===== config.mk =====
export PLATFORM = ihp-sg13g2
export DESIGN_NAME = id_ex_pipeline_reg
export DESIGN_NICKNAME = d
export VERILOG_FILES = /design/src/rtl/core_pkg.sv /design/src/rtl/load_use_detect.sv /design/src/rtl/id_ex_pipeline_reg.sv
export SDC_FILE = /design/constraint.sdc
export NUM_CORES = 1
export LEC_CHECK = 0
export BUFFER_PORTS_ARGS = -buffer_cell sg13g2_buf_4
export CORE_UTILIZATION = 47
export CTS_CLUSTER_DIAMETER = 150
export DETAILED_ROUTE_END_ITERATION = 10
export PLACE_DENSITY = 0.81
export RECOVER_POWER = 25
export SYNTH_ARGS = -nofsm -noshare
export SYNTH_HDL_FRONTEND = slang
export SYNTH_SLANG_ARGS = --single-unit

===== constraint.sdc =====
create_clock -name clk -period 2.1 [get_ports clk]
set_clock_uncertainty 0.2 [all_clocks]
set_input_delay 0.105 -clock clk [delete_from_list [all_inputs] [get_ports clk]]
set_output_delay 0.105 -clock clk [all_outputs]
set_load 0.005 [all_outputs]

===== src/rtl/core_pkg.sv =====
// ---------------------------------------------------------------------------
// core_pkg
// Shared definitions for the 5-stage RV32I core: datapath width, register
// index width, ALU operation and writeback-select encodings, plus a small
// helper used by the hazard logic.
// Optional feature macro used by the ID/EX stage: ID_EX_WB_BYPASS_EN.
// ---------------------------------------------------------------------------
package core_pkg;

  localparam int XLEN      = 32;
  localparam int REG_IDX_W = 5;
  localparam int ALU_OP_W  = 4;
  localparam int WB_SEL_W  = 2;

  typedef enum logic [ALU_OP_W-1:0] {
    ALU_ADD   = 4'd0,
    ALU_SUB   = 4'd1,
    ALU_SLL   = 4'd2,
    ALU_SLT   = 4'd3,
    ALU_SLTU  = 4'd4,
    ALU_XOR   = 4'd5,
    ALU_SRL   = 4'd6,
    ALU_SRA   = 4'd7,
    ALU_OR    = 4'd8,
    ALU_AND   = 4'd9,
    ALU_PASSB = 4'd10
  } alu_op_e;

  typedef enum logic [WB_SEL_W-1:0] {
    WB_SEL_ALU = 2'd0,
    WB_SEL_MEM = 2'd1,
    WB_SEL_PC4 = 2'd2,
    WB_SEL_IMM = 2'd3
  } wb_sel_e;

  // True when an operand that is actually read names the given destination.
  // x0 is hard-wired zero, so a match on it never creates a dependency.
  function automatic logic reads_reg(input logic uses,
                                     input logic [REG_IDX_W-1:0] src,
                                     input logic [REG_IDX_W-1:0] dst);
    return uses && (dst != '0) && (src == dst);
  endfunction

endpackage


===== src/rtl/load_use_detect.sv =====
// ---------------------------------------------------------------------------
// load_use_detect
// Combinational load-use hazard detector. Flags when the instruction in ID
// reads a register that the load currently in EX has not yet produced.
// Ports:
//   id_valid, id_rs1, id_rs2, id_uses_rs1, id_uses_rs2 : decode-side operands
//   ex_valid, ex_mem_re, ex_rd                         : instruction in EX
//   hazard                                             : dependency detected
// ---------------------------------------------------------------------------
module load_use_detect
  import core_pkg::*;
(
  input  logic                 id_valid,
  input  logic [REG_IDX_W-1:0] id_rs1,
  input  logic [REG_IDX_W-1:0] id_rs2,
  input  logic                 id_uses_rs1,
  input  logic                 id_uses_rs2,
  input  logic                 ex_valid,
  input  logic                 ex_mem_re,
  input  logic [REG_IDX_W-1:0] ex_rd,
  output logic                 hazard
);

  logic w_dep_rs1;
  logic w_dep_rs2;

  assign w_dep_rs1 = reads_reg(id_uses_rs1, id_rs1, ex_rd);
  assign w_dep_rs2 = reads_reg(id_uses_rs2, id_rs2, ex_rd);
  assign hazard    = id_valid && ex_valid && ex_mem_re && (w_dep_rs1 || w_dep_rs2);

endmodule


===== src/rtl/id_ex_pipeline_reg.sv =====
// ---------------------------------------------------------------------------
// id_ex_pipeline_reg
// ID-to-EX pipeline register of the RV32I core. Captures decoded fields and
// register-file read data, inserts a bubble on a load-use hazard (asserting
// load_use_stall towards IF/ID), honours branch flush and downstream hold,
// and keeps a saturating count of hazard bubbles.
// Ports:
//   clk, rst_n         : clock (rising edge), async active-low reset
//   id_*               : decoded instruction from ID
//   flush              : kill the ID-to-EX transfer (loads a bubble)
//   ex_stall           : hold all EX registers
//   wb_regfile_we/rd/data : writeback port, used only with the bypass macro
//   ex_*               : registered EX copies
//   load_use_stall     : combinational stall request for PC and IF/ID
//   bubble_count       : saturating count of hazard bubbles
// Macro: ID_EX_WB_BYPASS_EN enables writeback-to-operand bypass on both the
// load path and the hold path.
// ---------------------------------------------------------------------------
module id_ex_pipeline_reg
  import core_pkg::*;
#(
  parameter int XLEN  = core_pkg::XLEN,
  parameter int CNT_W = 16
) (
  input  logic                 clk,
  input  logic                 rst_n,
  input  logic                 id_valid,
  input  logic [XLEN-1:0]      id_pc,
  input  logic [REG_IDX_W-1:0] id_rs1,
  input  logic [REG_IDX_W-1:0] id_rs2,
  input  logic [REG_IDX_W-1:0] id_rd,
  input  logic                 id_uses_rs1,
  input  logic                 id_uses_rs2,
  input  logic [XLEN-1:0]      id_rs1_data,
  input  logic [XLEN-1:0]      id_rs2_data,
  input  logic [XLEN-1:0]      id_imm,
  input  logic [ALU_OP_W-1:0]  id_alu_op,
  input  logic [WB_SEL_W-1:0]  id_wb_sel,
  input  logic                 id_regfile_we,
  input  logic                 id_mem_re,
  input  logic                 id_mem_we,
  input  logic                 flush,
  input  logic                 ex_stall,
  input  logic                 wb_regfile_we,
  input  logic [REG_IDX_W-1:0] wb_rd,
  input  logic [XLEN-1:0]      wb_data,
  output logic                 ex_valid,
  output logic [XLEN-1:0]      ex_pc,
  output logic [REG_IDX_W-1:0] ex_rs1,
  output logic [REG_IDX_W-1:0] ex_rs2,
  output logic [REG_IDX_W-1:0] ex_rd,
  output logic [XLEN-1:0]      ex_rs1_data,
  output logic [XLEN-1:0]      ex_rs2_data,
  output logic [XLEN-1:0]      ex_imm,
  output logic [ALU_OP_W-1:0]  ex_alu_op,
  output logic [WB_SEL_W-1:0]  ex_wb_sel,
  output logic                 ex_regfile_we,
  output logic                 ex_mem_re,
  output logic                 ex_mem_we,
  output logic                 load_use_stall,
  output logic [CNT_W-1:0]     bubble_count
);

  logic                 r_valid;
  logic [XLEN-1:0]      r_pc;
  logic [REG_IDX_W-1:0] r_rs1;
  logic [REG_IDX_W-1:0] r_rs2;
  logic [REG_IDX_W-1:0] r_rd;
  logic [XLEN-1:0]      r_rs1_data;
  logic [XLEN-1:0]      r_rs2_data;
  logic [XLEN-1:0]      r_imm;
  logic [ALU_OP_W-1:0]  r_alu_op;
  logic [WB_SEL_W-1:0]  r_wb_sel;
  logic                 r_regfile_we;
  logic                 r_mem_re;
  logic                 r_mem_we;
  logic [CNT_W-1:0]     r_bubble_count;

  logic                 w_hazard;
  logic [XLEN-1:0]      w_rs1_load;
  logic [XLEN-1:0]      w_rs2_load;
  logic [XLEN-1:0]      w_rs1_hold;
  logic [XLEN-1:0]      w_rs2_hold;

  load_use_detect u_load_use_detect (
    .id_valid    (id_valid),
    .id_rs1      (id_rs1),
    .id_rs2      (id_rs2),
    .id_uses_rs1 (id_uses_rs1),
    .id_uses_rs2 (id_uses_rs2),
    .ex_valid    (r_valid),
    .ex_mem_re   (r_mem_re),
    .ex_rd       (r_rd),
    .hazard      (w_hazard)
  );

`ifdef ID_EX_WB_BYPASS_EN
  // A same-cycle writeback overrides the regfile read on capture, and also
  // refreshes a held operand so a long hold cannot keep a stale value once
  // the MEM/WB forwarding source has retired.
  logic w_wb_hit_id_rs1;
  logic w_wb_hit_id_rs2;
  logic w_wb_hit_ex_rs1;
  logic w_wb_hit_ex_rs2;

  assign w_wb_hit_id_rs1 = wb_regfile_we && (wb_rd != '0) && (wb_rd == id_rs1);
  assign w_wb_hit_id_rs2 = wb_regfile_we && (wb_rd != '0) && (wb_rd == id_rs2);
  assign w_wb_hit_ex_rs1 = wb_regfile_we && (wb_rd != '0) && (wb_rd == r_rs1);
  assign w_wb_hit_ex_rs2 = wb_regfile_we && (wb_rd != '0) && (wb_rd == r_rs2);

  assign w_rs1_load = w_wb_hit_id_rs1 ? wb_data : id_rs1_data;
  assign w_rs2_load = w_wb_hit_id_rs2 ? wb_data : id_rs2_data;
  assign w_rs1_hold = w_wb_hit_ex_rs1 ? wb_data : r_rs1_data;
  assign w_rs2_hold = w_wb_hit_ex_rs2 ? wb_data : r_rs2_data;
`else
  // Without the bypass the regfile is write-first, so the read data is
  // already current and the writeback port is not needed here.
  logic w_unused_wb;

  assign w_unused_wb = ^{wb_regfile_we, wb_rd, wb_data};
  assign w_rs1_load  = id_rs1_data;
  assign w_rs2_load  = id_rs2_data;
  assign w_rs1_hold  = r_rs1_data;
  assign w_rs2_hold  = r_rs2_data;
`endif

  // Stall request is suppressed when the bubble would be produced anyway
  // (flush) or when nothing moves this cycle (downstream hold).
  assign load_use_stall = w_hazard && !flush && !ex_stall;

  // Edge priority: flush, then hold, then hazard bubble, then normal load.
  // Bubbles clear only valid and the control bits; data fields are kept.
  always_ff @(posedge clk or negedge rst_n) begin
    if (!rst_n) begin
      r_valid        <= 1'b0;
      r_pc           <= '0;
      r_rs1          <= '0;
      r_rs2          <= '0;
      r_rd           <= '0;
      r_rs1_data     <= '0;
      r_rs2_data     <= '0;
      r_imm          <= '0;
      r_alu_op       <= '0;
      r_wb_sel       <= '0;
      r_regfile_we   <= 1'b0;
      r_mem_re       <= 1'b0;
      r_mem_we       <= 1'b0;
      r_bubble_count <= '0;
    end else if (flush) begin
      r_valid      <= 1'b0;
      r_regfile_we <= 1'b0;
      r_mem_re     <= 1'b0;
      r_mem_we     <= 1'b0;
    end else if (ex_stall) begin
      r_rs1_data <= w_rs1_hold;
      r_rs2_data <= w_rs2_hold;
    end else if (w_hazard) begin
      r_valid      <= 1'b0;
      r_regfile_we <= 1'b0;
      r_mem_re     <= 1'b0;
      r_mem_we     <= 1'b0;
      if (r_bubble_count != '1) begin
        r_bubble_count <= r_bubble_count + CNT_W'(1);
      end
    end else begin
      r_valid      <= id_valid;
      r_pc         <= id_pc;
      r_rs1        <= id_rs1;
      r_rs2        <= id_rs2;
      r_rd         <= id_rd;
      r_rs1_data   <= w_rs1_load;
      r_rs2_data   <= w_rs2_load;
      r_imm        <= id_imm;
      r_alu_op     <= id_alu_op;
      r_wb_sel     <= id_wb_sel;
      r_regfile_we <= id_regfile_we && id_valid;
      r_mem_re     <= id_mem_re && id_valid;
      r_mem_we     <= id_mem_we && id_valid;
    end
  end

  assign ex_valid      = r_valid;
  assign ex_pc         = r_pc;
  assign ex_rs1        = r_rs1;
  assign ex_rs2        = r_rs2;
  assign ex_rd         = r_rd;
  assign ex_rs1_data   = r_rs1_data;
  assign ex_rs2_data   = r_rs2_data;
  assign ex_imm        = r_imm;
  assign ex_alu_op     = r_alu_op;
  assign ex_wb_sel     = r_wb_sel;
  assign ex_regfile_we = r_regfile_we;
  assign ex_mem_re     = r_mem_re;
  assign ex_mem_we     = r_mem_we;
  assign bubble_count  = r_bubble_count;

endmodule


* Word level (Yosys, flattened, before mapping) *
Index checks and enable logic that the tools add are counted.

cells by class
  add/subtract/negate cells = 1
  equal/unequal tests = 4
  multiplexer cells = 12
  bitwise logic cells = 3
  reductions and logical operators = 18

operators by type and width
  cell                                            number
  adder 16 x 1 -> 16 bit (second input constant)  1
  != test 16 bit (second input constant)          1
  logical AND 1 bit                               12
  two-way mux 1 bit                               12
  == test 5 bit                                   2
  nonzero test 5 bit                              1
  AND reduction 4 bit                             1
  NOT 1 bit                                       3
  AND reduction 3 bit                             1
  zero test 1 bit                                 2
  != test 2 bit (second input constant)           1
  logical OR 1 bit                                1

word-level totals
  register bits = 169

* Depth between registers and ports, before layout *
Gate-level depths: netlist of the first run.

  word-level depth = 8
  depth in mapped cells = 9

* By module *
Synthesis of the first run repeated with hierarchy kept, for this count alone.

second synthesis, totals
  cell total of the unflattened synthesis = 432
  area, all modules = 12,457.6 um^2

modules (own cells, without submodules)
  module              instances  cells an instance  area an instance (um^2)  sequential area each (um^2)
  id_ex_pipeline_reg  1          414                12,210.8                 8,279.1
  load_use_detect     1          18                 246.8                    0.0

* Worst setup path before layout of the first run *
No wires, ideal clock.

  path kind = reg2reg
  from = register r_rd[2] (netlist: ex_rd[2])
  to = register r_imm[28] (netlist: ex_imm[28])
  library setup time = 0.122 ns
  data arrival time = 1.233 ns
  required time = 1.778 ns
  path slack = 0.545 ns
  cell stages (with the launch flop) = 10
  buffers on the path = 4
  period minus slack after synthesis = 1.555 ns
  cell sequence = dfrbpq_1 > xor2_1 > nor4_2 > a22oi_1 > buf_4 > o21ai_1 > buf_8 > buf_16 > buf_16 > mux2_1

on the way
  longest elaborated chain between the ends = 7
  elaborated cells between the ends (all ways) = 11
  those cells by class = 2 x eq/ne; 1 x bitwise; 8 x reduce/logical

ends and longest elaborated chain
  what                             line                       source
  start, declared                  id_ex_pipeline_reg.sv:68   logic [REG_IDX_W-1:0] r_rd;
  start signal, assigned           id_ex_pipeline_reg.sv:170  r_rd <= id_rd;
  nonzero test 5 bit               core_pkg.sv:41             return uses && (dst != '0) && (src == dst);
  logical AND 1 bit (2 in series)  core_pkg.sv:41
  logical OR 1 bit *               load_use_detect.sv:29      assign hazard = id_valid && ex_valid && ex_mem_re && (w_dep_rs1 || w_dep_rs2);
  logical AND 1 bit *              load_use_detect.sv:29
  NOT 1 bit (no line) *            --
  AND reduction 3 bit (no line) *  --
  end signal, assigned             id_ex_pipeline_reg.sv:173  r_imm <= id_imm;
  end, declared                    id_ex_pipeline_reg.sv:71   logic [XLEN-1:0] r_imm;

Mark *: on every way between the ends. The rest lies on a longest branch, timed or not.
A chain may end at the register's enable or synchronous reset.

* Worst setup path in the final report of the first run *
  from = register r_bubble_count[5] (netlist: bubble_count[5])
  to = register r_bubble_count[10] (netlist: bubble_count[10])

on the way
  longest elaborated chain between the ends = 2
  elaborated cells between the ends (all ways) = 3
  those cells by class = 1 x add/sub; 1 x eq/ne; 1 x reduce/logical

ends and longest elaborated chain
  what                                                                            line                       source
  start, declared                                                                 id_ex_pipeline_reg.sv:77   logic [CNT_W-1:0] r_bubble_count;
  start signal, assigned                                                          id_ex_pipeline_reg.sv:163  r_bubble_count <= r_bubble_count + CNT_W'(1);
  parallel branches: the longest is 2 deep, another holds adder 16 x 1 -> 16 bit  --

Several ways; the timed one is not identified.

==> results of run 1 <==
-- final timing paths --
check | endpoint | slack [ns]
worst min register to register | ex_mem_we | 0.09
worst max-delay path | bubble_count[10] | 0.10
worst min-delay path | ex_mem_we | 0.09
max in group asynchronous | ex_rs2_data[28] | 0.64
min in group asynchronous | ex_pc[17] | 0.31
worst max register to register | bubble_count[10] | 0.10
-- cell type report --
cell class | count | area [µm²]
flip-flops and latches | 169 | 8280
fillers | 729 | 4590
clock buffers | 49 | 1500
inverters | 6 | 32.7
multi-input cells | 233 | 3680
clock inverters | 9 | 49.0
repair buffers | 549 | 7780
-- synth_stat cells, drive strengths merged (4+ instances only) --
library cell	count
mux2	151
xnor2	6
nand4	6
xor2	17
buf	20
inv	6
nand2	9
nor3	9
o21ai	5
nor2	4
nor4	10
dfrbpq	169
-- flip-flops by register name, indices dropped and copies added, names as in the netlist --
signal         cells
ex_imm            32
ex_pc             32
ex_rs1_data       32
ex_rs2_data       32
bubble_count      16
ex_rd              5
ex_rs1             5
ex_rs2             5
ex_alu_op          4
ex_wb_sel          2
ex_mem_re          1
ex_mem_we          1
ex_regfile_we      1
ex_valid           1
-- worst reg2reg max path: stages (launching register included) --
cell	delay, ns
dfrbpq_1	0.24
nand4_1	0.32
nor4_1	0.36
nand3b_1	0.15
dlygate4sd3_1	0.40
nor4_1	0.06
xor2_1	0.12
-- cells by family (layout without fill, tap and decap cells) --
family	count (synthesis)	after routing
compound gates	10	10
xor+xnor	23	23
buf+inv	26	613
flops	169	169
mux	151	151
simple gates	49	49
-- repair_timing --
item,4_1_cts,5_1_grt
endpoints found under the setup margin,0,17
hold buffers,161,0
hold endpoints to repair,184,0
setup buffers,0,1
-- where the power goes --
group          internal [mW]  switching [mW]  total (mW)
logic                  0.882           0.448        1.33
registers               4.80           0.189        4.98
clock network           2.27            1.11        3.38
total                   7.95            1.75        9.70
-- per-layer routing --
layer | share of wire (%) | up-vias
Metal2 | 54 | 2890
Metal1 | - | 2825
Metal3 | 42 | 161
Metal4 | 3.4 | 0
Metal5 | 0 | -
-- metrics by stage --
step / power, mW / cell area, µm² / hold slack, ns / utilization [%]
2_1_floorplan: 5.32 / 12600 / 0.00201 / -
3_3_place_gp: 6.10 / 17300 / 0.0853 / 66.6
3_5_place_dp: 6.13 / 17300 / 0.0853 / 66.6
4_1_cts: 9.65 / 21400 / 0.0767 / 82.7
5_1_grt: 9.95 / 21300 / 0.0816 / 82.3
6_report: 9.70 / 21300 / 0.0876 / 82.3
==> impl_metrics.env, run 1 <==
export IMPL_status="finished, violations left"
export IMPL_violations="max-fanout violations"
export IMPL_core_rowCount=42
export IMPL_fmaxAchievable_mhz=501
export IMPL_crit_fanout=4
export IMPL_first_global_vias=6301
export IMPL_cts_tree="built"
export IMPL_drc=0
export IMPL_crit_type="reg2reg"
export IMPL_grt_pass1_wl_mm=56.6
export IMPL_synth_compound_area_share_pct=0.820
export IMPL_grt_util_metal4_pct=0.191
export IMPL_p_per_area_nw_per_um2=455
export IMPL_grt_util_metal2_pct=35.0
export IMPL_initial_core_util_pct=48.7
export IMPL_die_h_um=199
export IMPL_synth_xor_area_share_pct=2.65
export IMPL_clkLatencyLatePin_ns=0.37
export IMPL_ys_types=26
export IMPL_leakage_nw=565
export IMPL_post_route_period_util_pct=95.0
export IMPL_synthCells=428
export IMPL_metal3_usage_pct=19.3
export IMPL_dpl_hpwl_mm=25.1
export IMPL_numCtsBuffers=49
export IMPL_r2r_start="bubble_count[5]"
export IMPL_die_x_um=199
export IMPL_cts_resized=0
export IMPL_n_antenna_cell=0
export IMPL_vias=5876
export IMPL_path_common_cell="nor4_1"
export IMPL_cts_root_buf="buf_8"
export IMPL_port_buffers=328
export IMPL_synth_area_mux_share_pct=21.7
export IMPL_hold_class="reg2reg"
export IMPL_avgSynthCellArea_um2=29.5
export IMPL_ant_nets=0
export IMPL_core_region_area_um2=25900
export IMPL_fin_cells=1015
export IMPL_wl_per_cell_um=38.9
export IMPL_synth_comb_area_leader="multiplexers"
export IMPL_h_tree_depth=5
export IMPL_whs_path_depth=2
export IMPL_critPathSlowestCell="dlygate4sd3_1"
export IMPL_metal4WireLength_mm=1.35
export IMPL_maxCapViolCount=0
export IMPL_grt_usage_pct=13.2
export IMPL_worstMarginPinSlew_ns=0.320
export IMPL_gp_congestion=0.621
export IMPL_yosys_top_cells_area="dfrbpq_1, mux2_1, buf_16, xor2_1, buf_8"
export IMPL_mostFrequentLayoutCells="buf_4, dfrbpq_1, dlygate4sd3_1"
export IMPL_grt_max_degree=17
export IMPL_via_per_inst=5.79
export IMPL_metal2Wirelength_mm=21.4
export IMPL_cts_buffer_depth=3
export IMPL_max_slew_margin_rel_pct=87.3
export IMPL_ff2ff_path_depth=6
export IMPL_layout_commonest_cell="buf_4"
export IMPL_finalWorstSetupSlack_ns=0.104
export IMPL_drv_slew=0
export IMPL_dieArea_um2=39500
export IMPL_crit_path_end_kind="flop"
export IMPL_cpPeakStageDelay_ns=0.40
export IMPL_setup_violations=0
export IMPL_crit_family="simple AND/OR/NAND/NOR gates"
export IMPL_nets=1205
export IMPL_synth_simple_area_share_pct=3.97
export IMPL_worstPathArrival_ns=2.03
export IMPL_required_ns=2.13
export IMPL_cp_buffers_inverters=1
export IMPL_min_from="ex_mem_we"
export IMPL_min_period_ns=2.00
export IMPL_drt_iter0_drc=379
export IMPL_dp_cells=795
export IMPL_drive_gt1_share_pct=31.3
export IMPL_tapCellCount=0
export IMPL_vdd_drop_max_v=0.00658
export IMPL_ys_ff_latch=169
export IMPL_rsz0062_at_grt="no"
export IMPL_clk_pin_slew_ns=0.03
export IMPL_wl_mm=39.5
export IMPL_yosysTopAreaCellShare_pct=65.7
export IMPL_antenna_found_initial=0
export IMPL_syn_nets=625
export IMPL_clkSinkCount=169
export IMPL_synthesis_area_um2=12600
export IMPL_wl_metal3_mm=16.7
export IMPL_yosys_area_top_type="dfrbpq_1"
export IMPL_path_cells="nand4_1 > nor4_1 > nand3b_1 > dlygate4sd3_1 > nor4_1 > xor2_1"
export IMPL_hold_viol=0
export IMPL_cp_depth=6
export IMPL_yosys_warnings=1
export IMPL_io_pins=367
export IMPL_drv_fanout=1
export IMPL_grt_busiest_layer="Metal2"
export IMPL_setup_tns_ns=0
export IMPL_dpl_worst_slack_ns=0.159
export IMPL_start_kind="flop"
export IMPL_overflow=0
export IMPL_syn_to_final_growth_pct=69.1
export IMPL_yosysSeqAreaShare_pct=65.7
export IMPL_synth_ff_type="dfrbpq_1"
export IMPL_critPathLaunch="bubble_count[5]"
export IMPL_dr_pass1_iters=6
Power figures use the tool's default switching activity.
==> inputs of run 2 (changes only) <==
--- a/config.mk
+++ b/config.mk
@@ -11,6 +11,7 @@
 export DETAILED_ROUTE_END_ITERATION = 10
 export PLACE_DENSITY = 0.81
 export RECOVER_POWER = 25
+export SETUP_SLACK_MARGIN = 0.3
 export SYNTH_ARGS = -nofsm -noshare
 export SYNTH_HDL_FRONTEND = slang
 export SYNTH_SLANG_ARGS = --single-unit
==> impl_metrics.env, run 2 (synthesis results as in run 1) <==
export IMPL_status="finished, violations left"
export IMPL_violations="max-fanout violations"
export IMPL_min_period_ns=1.72
export IMPL_dr_pass1_iters=4
export IMPL_n_antenna_cell=0
export IMPL_layout_commonest_cell="buf_4"
export IMPL_wl_mm=40.1
export IMPL_core_region_area_um2=25900
export IMPL_maxCapViolCount=0
export IMPL_critPathSlowestCell="dfrbpq_2"
export IMPL_syn_to_final_growth_pct=71.8
export IMPL_cts_root_buf="buf_8"
export IMPL_dieArea_um2=39500
export IMPL_drc=0
export IMPL_die_x_um=199
export IMPL_cpPeakStageDelay_ns=0.21
export IMPL_drt_iter0_drc=430
export IMPL_clk_pin_slew_ns=0.03
export IMPL_worstMarginPinSlew_ns=0.287
export IMPL_initial_core_util_pct=48.7
export IMPL_core_rowCount=42
export IMPL_overflow=0
export IMPL_setup_violations=0
export IMPL_crit_fanout=8
export IMPL_crit_type="reg2reg"
export IMPL_wl_per_cell_um=39.3
export IMPL_tapCellCount=0
export IMPL_cts_tree="built"
export IMPL_grt_max_degree=17
export IMPL_grt_pass1_wl_mm=56.8
export IMPL_ant_nets=0
export IMPL_rsz0062_at_grt="yes"
export IMPL_p_per_area_nw_per_um2=450
export IMPL_antenna_found_initial=0
export IMPL_fmaxAchievable_mhz=583
export IMPL_start_kind="flop"
export IMPL_clkSinkCount=169
export IMPL_grt_usage_pct=13.2
export IMPL_max_slew_margin_rel_pct=88.5
export IMPL_die_h_um=199
export IMPL_crit_family="buffers and inverters"
export IMPL_hold_class="reg2reg"
export IMPL_io_pins=367
export IMPL_crit_path_end_kind="flop"
export IMPL_path_cells="buf_1 > xnor2_1 > and2_1 > a22oi_1 > o21ai_1 > buf_2 > buf_8 > buf_4 > buf_8 > mux2_1"
export IMPL_mostFrequentLayoutCells="buf_4, dfrbpq_1, dlygate4sd3_1"
export IMPL_required_ns=2.15
export IMPL_worstPathArrival_ns=1.76
export IMPL_port_buffers=328
export IMPL_fin_util_pct=83.6
export IMPL_post_route_period_util_pct=81.7
export IMPL_drv_fanout=1
export IMPL_vias=5892
export IMPL_leakage_nw=549
export IMPL_h_tree_depth=5
export IMPL_setup_tns_ns=0
export IMPL_nets=1211
export IMPL_path_common_cell="buf_8"
export IMPL_numCtsBuffers=49
export IMPL_dpl_hpwl_mm=25.1
export IMPL_drive_gt1_share_pct=33.5
export IMPL_cts_buffer_depth=3
export IMPL_vdd_drop_max_v=0.00764
export IMPL_cp_buffers_inverters=5
export IMPL_hold_viol=0
export IMPL_gp_congestion=0.621
export IMPL_via_per_inst=5.77
export IMPL_clkLatencyLatePin_ns=0.37
export IMPL_first_global_vias=6315
export IMPL_timing_hold_ws_ns=0.0892
export IMPL_drv_slew=0
==> run 2: cell types whose count changed in the layout (fill, tap and decap cells not counted), sizes merged <==
| cell | change |
|---|---|
| dlygate4sd2 | -1 |
| dlygate4sd3 | -1 |
| buf | +8 |
==> run 2: repair_timing <==
action / CTS / global route
endpoints found under the hold margin: 184 / 0
pin swaps: 3 / 5
hold buffers: 160 / 0
setup endpoints to repair: 90 / 103
setup buffers: 1 / 7
resized for setup: 12 / 37
==> run 2: metal layers <==
metal   share of wire, %  up-vias  track usage [%]  wire [µm]
Metal5             0.067        -                0         27
Metal4               2.4        4            0.325        982
Metal3                42      151             19.4      16900
Metal2                55     2891             34.9      22200
Metal1                 -     2846                -          -
==> run 2: path summary, 6_finish.rpt <==
path                                         to  cells past startpoint  slack, ns  startpoint
worst max register to register        ex_imm[7]                     10       0.38    ex_rd[2]
worst min-delay path                  ex_mem_we                      2       0.09   ex_mem_we
worst max-delay path                  ex_imm[7]                     10       0.38    ex_rd[2]
max in group asynchronous       ex_rs2_data[28]                      5       0.64       rst_n
min in group asynchronous             ex_pc[17]                      2       0.28       rst_n
worst min register to register        ex_mem_we                      2       0.09   ex_mem_we
==> run 2: per-stage QoR <==
stage	std cells	total power, mW	instance area (µm²)	worst slack (ns)
floorplan	428	5.32	12600	0.545
global placement	795	6.10	17300	0.182
detailed placement	795	6.13	17300	0.159
CTS	1014	9.66	21500	0.302
global route	1021	10.0	21700	0.279
finish	1021	9.76	21700	0.384
==> run 2: report_power, final <==
group,internal (mW),switching [mW],total (mW)
Combinational,0.917,0.461,1.38
Clock,2.27,1.11,3.39
Sequential,4.80,0.192,4.99
==> run 2: final cells by class <==
class | count | area (µm²)
multi-input cells | 233 | 3700
fillers | 723 | 4250
inverters | 6 | 32.7
clock buffers | 49 | 1500
repair buffers | 555 | 8090
flip-flops and latches | 169 | 8290
clock inverters | 9 | 49.0
==> run 2: tightest hold or removal path, cell delays in order, from the launching register on <==
cell      delay, ns
dfrbpq_1       0.18
nand2_1        0.04
o21ai_1        0.04
==> inputs of run 3 (changes only) <==
--- a/config.mk
+++ b/config.mk
@@ -6,10 +6,10 @@
 export NUM_CORES = 1
 export LEC_CHECK = 0
 export BUFFER_PORTS_ARGS = -buffer_cell sg13g2_buf_4
-export CORE_UTILIZATION = 47
+export CORE_UTILIZATION = 43
 export CTS_CLUSTER_DIAMETER = 150
 export DETAILED_ROUTE_END_ITERATION = 10
-export PLACE_DENSITY = 0.81
+export PLACE_DENSITY = 0.78
 export RECOVER_POWER = 25
 export SETUP_SLACK_MARGIN = 0.3
 export SYNTH_ARGS = -nofsm -noshare
==> constraint.sdc (replaced) <==
create_clock -name clk -period 1.5 [get_ports clk]
set_clock_uncertainty 0.2 [all_clocks]
set_input_delay 0.075 -clock clk [delete_from_list [all_inputs] [get_ports clk]]
set_output_delay 0.075 -clock clk [all_outputs]
set_load 0.005 [all_outputs]
==> impl_metrics.env, run 3 (synthesis results as in run 1) <==
export IMPL_fillCellCount=716
export IMPL_seqPwrFrac_pct=49.7
export IMPL_r2r_start="ex_rd[2]"
export IMPL_critPathLaunch="ex_rd[2]"
export IMPL_power_switching_mw=2.65
export IMPL_worstPathArrival_ns=1.89
export IMPL_worstMarginPinSlew_ns=0.282
export IMPL_swShare_pct=18.8
export IMPL_h_tree_depth=5
export IMPL_reg2reg_slack_ns=-0.35
export IMPL_vdd_drop_max_v=0.0110
export IMPL_nets=1276
export IMPL_hold_class="in2reg"
export IMPL_dpl_hpwl_mm=25.6
export IMPL_status="finished, violations left"
export IMPL_syn_to_final_growth_pct=88.5
export IMPL_final_area_um2=23800
export IMPL_min_period_ns=1.85
export IMPL_drv_fanout=1
export IMPL_tapCellCount=0
export IMPL_finalWorstSetupSlack_ns=-0.347
export IMPL_clk_pin_slew_ns=0.03
export IMPL_multi_input_area_um2=3830
export IMPL_io_pins=367
export IMPL_initial_core_util_pct=44.4
export IMPL_clkLatencyLatePin_ns=0.38
export IMPL_worstReg2RegEnd="ex_imm[26]"
export IMPL_post_route_period_util_pct=123
export IMPL_dr_pass1_iters=4
export IMPL_cts_root_buf="buf_8"
export IMPL_vias=6540
export IMPL_start_kind="flop"
export IMPL_drive_gt1_share_pct=44.0
export IMPL_max_slew_margin_rel_pct=88.8
export IMPL_clkSinkCount=169
export IMPL_layout_commonest_cell="buf_4"
export IMPL_die_h_um=206
export IMPL_crit_fanout=7
export IMPL_ant_nets=0
export IMPL_crit_end="ex_imm[26]"
export IMPL_dpl_worst_slack_ns=-0.280
export IMPL_rsz0062_at_grt="yes"
export IMPL_dieArea_um2=42500
export IMPL_fin_cells=1087
export IMPL_grt_max_degree=17
export IMPL_maxCapViolCount=0
export IMPL_drv_slew=0
export IMPL_grt_usage_pct=13.1
export IMPL_clkPwrFrac_pct=34.1
export IMPL_required_ns=1.54
export IMPL_crit_type="reg2reg"
export IMPL_wl_per_cell_um=41.9
export IMPL_seq_area_um2=8300
export IMPL_numCtsBuffers=49
export IMPL_core_region_area_um2=28400
export IMPL_ff2ff_path_depth=9
export IMPL_fin_util_pct=83.6
export IMPL_grt_pass1_wl_mm=60.5
export IMPL_setup_tns_ns=-45.40
export IMPL_drc=0
export IMPL_hold_viol=0
export IMPL_wl_mm=45.6
export IMPL_post_dp_cell_area_um2=17800
export IMPL_port_buffers=328
export IMPL_violations="max-fanout violations, negative setup slack"
export IMPL_antenna_found_initial=0
export IMPL_p_comb_share_pct=16.3
export IMPL_drt_iter0_drc=468
export IMPL_crit_path_end_kind="flop"
export IMPL_core_rowCount=44
export IMPL_n_antenna_cell=0
export IMPL_mostFrequentLayoutCells="buf_4, dfrbpq_1, dlygate4sd3_1"
export IMPL_fmaxAchievable_mhz=541
export IMPL_dp_cells=831
export IMPL_internal_power_mw=11.5
export IMPL_die_x_um=206
export IMPL_setup_violations=170
export IMPL_cts_tree="built"
export IMPL_cts_buffer_depth=3
export IMPL_first_global_vias=6763
export IMPL_leakage_nw=647
export IMPL_via_per_inst=6.02
export IMPL_gp_congestion=0.593
export IMPL_overflow=0
export IMPL_p_per_area_nw_per_um2=594
[run 3: per-layer routing]
| metal | up-vias | GRT usage (%) | wire length (µm) |
|---|---|---|---|
| Metal5 | - | 0 | 0 |
| Metal4 | 0 | 1.05 | 2790 |
| Metal3 | 273 | 19.1 | 18400 |
| Metal2 | 3288 | 34.1 | 24400 |
| Metal1 | 2979 | - | - |
[run 3: critical path, cell delays in order, from the launching register on]
cell and delay [ns]:
dfrbpq_2 0.19, xor2_1 0.15, nor4_2 0.18, a22oi_1 0.16
o21ai_1 0.19, buf_4 0.19, buf_8 0.09, buf_16 0.08
buf_8 0.07, mux2_1 0.19
[run 3: power by group through the flow]
stage	Clock (mW)	Sequential, mW	Combinational, mW
after floorplan	0	6.94	0.502
final	4.81	7.02	2.30
after detailed placement	0	6.99	1.65
after global placement	0	6.97	1.62
after CTS	4.70	6.96	2.09
after global routing	5.02	7.05	2.40
[run 3: repair_timing]
action                                  4_1_cts  5_1_grt
pin swaps                                    11       19
endpoints found under the hold margin       197        0
gates cloned                                  0        0
setup buffers                                18       19
endpoints found under the setup margin      170      171
hold buffers                                160        0
gates resized for setup                      87       47
[run 3: worst min path at each step]
stage                        start              end  slack [ns]  cells after the start
final                     id_valid        ex_mem_re        0.06                      4
after global routing      id_valid        ex_mem_re        0.04                      4
after CTS                 id_valid    ex_regfile_we        0.04                      4
after detailed placement  ex_stall         ex_valid        0.06                      3
after global placement    ex_stall         ex_valid        0.06                      3
after floorplan              rst_n  bubble_count[0]       -0.03                      0
[run 3: area by class of cell]
type	count	share of cell area, %
timing repair buffer	620	42.3
multi-input combinational	233	16.1
clock inverter	9	0.206
inverter	6	0.137
sequential	169	34.9
clock buffer	50	6.36
[run 3: stage by stage]
| stage | power, mW | hold WS, ns |
|---|---|---|
| floorplan | 7.45 | -0.0280 |
| global placement | 8.60 | 0.0613 |
| detailed placement | 8.64 | 0.0639 |
| CTS | 13.7 | 0.0410 |
| global route | 14.5 | 0.0397 |
| finish | 14.1 | 0.0558 |
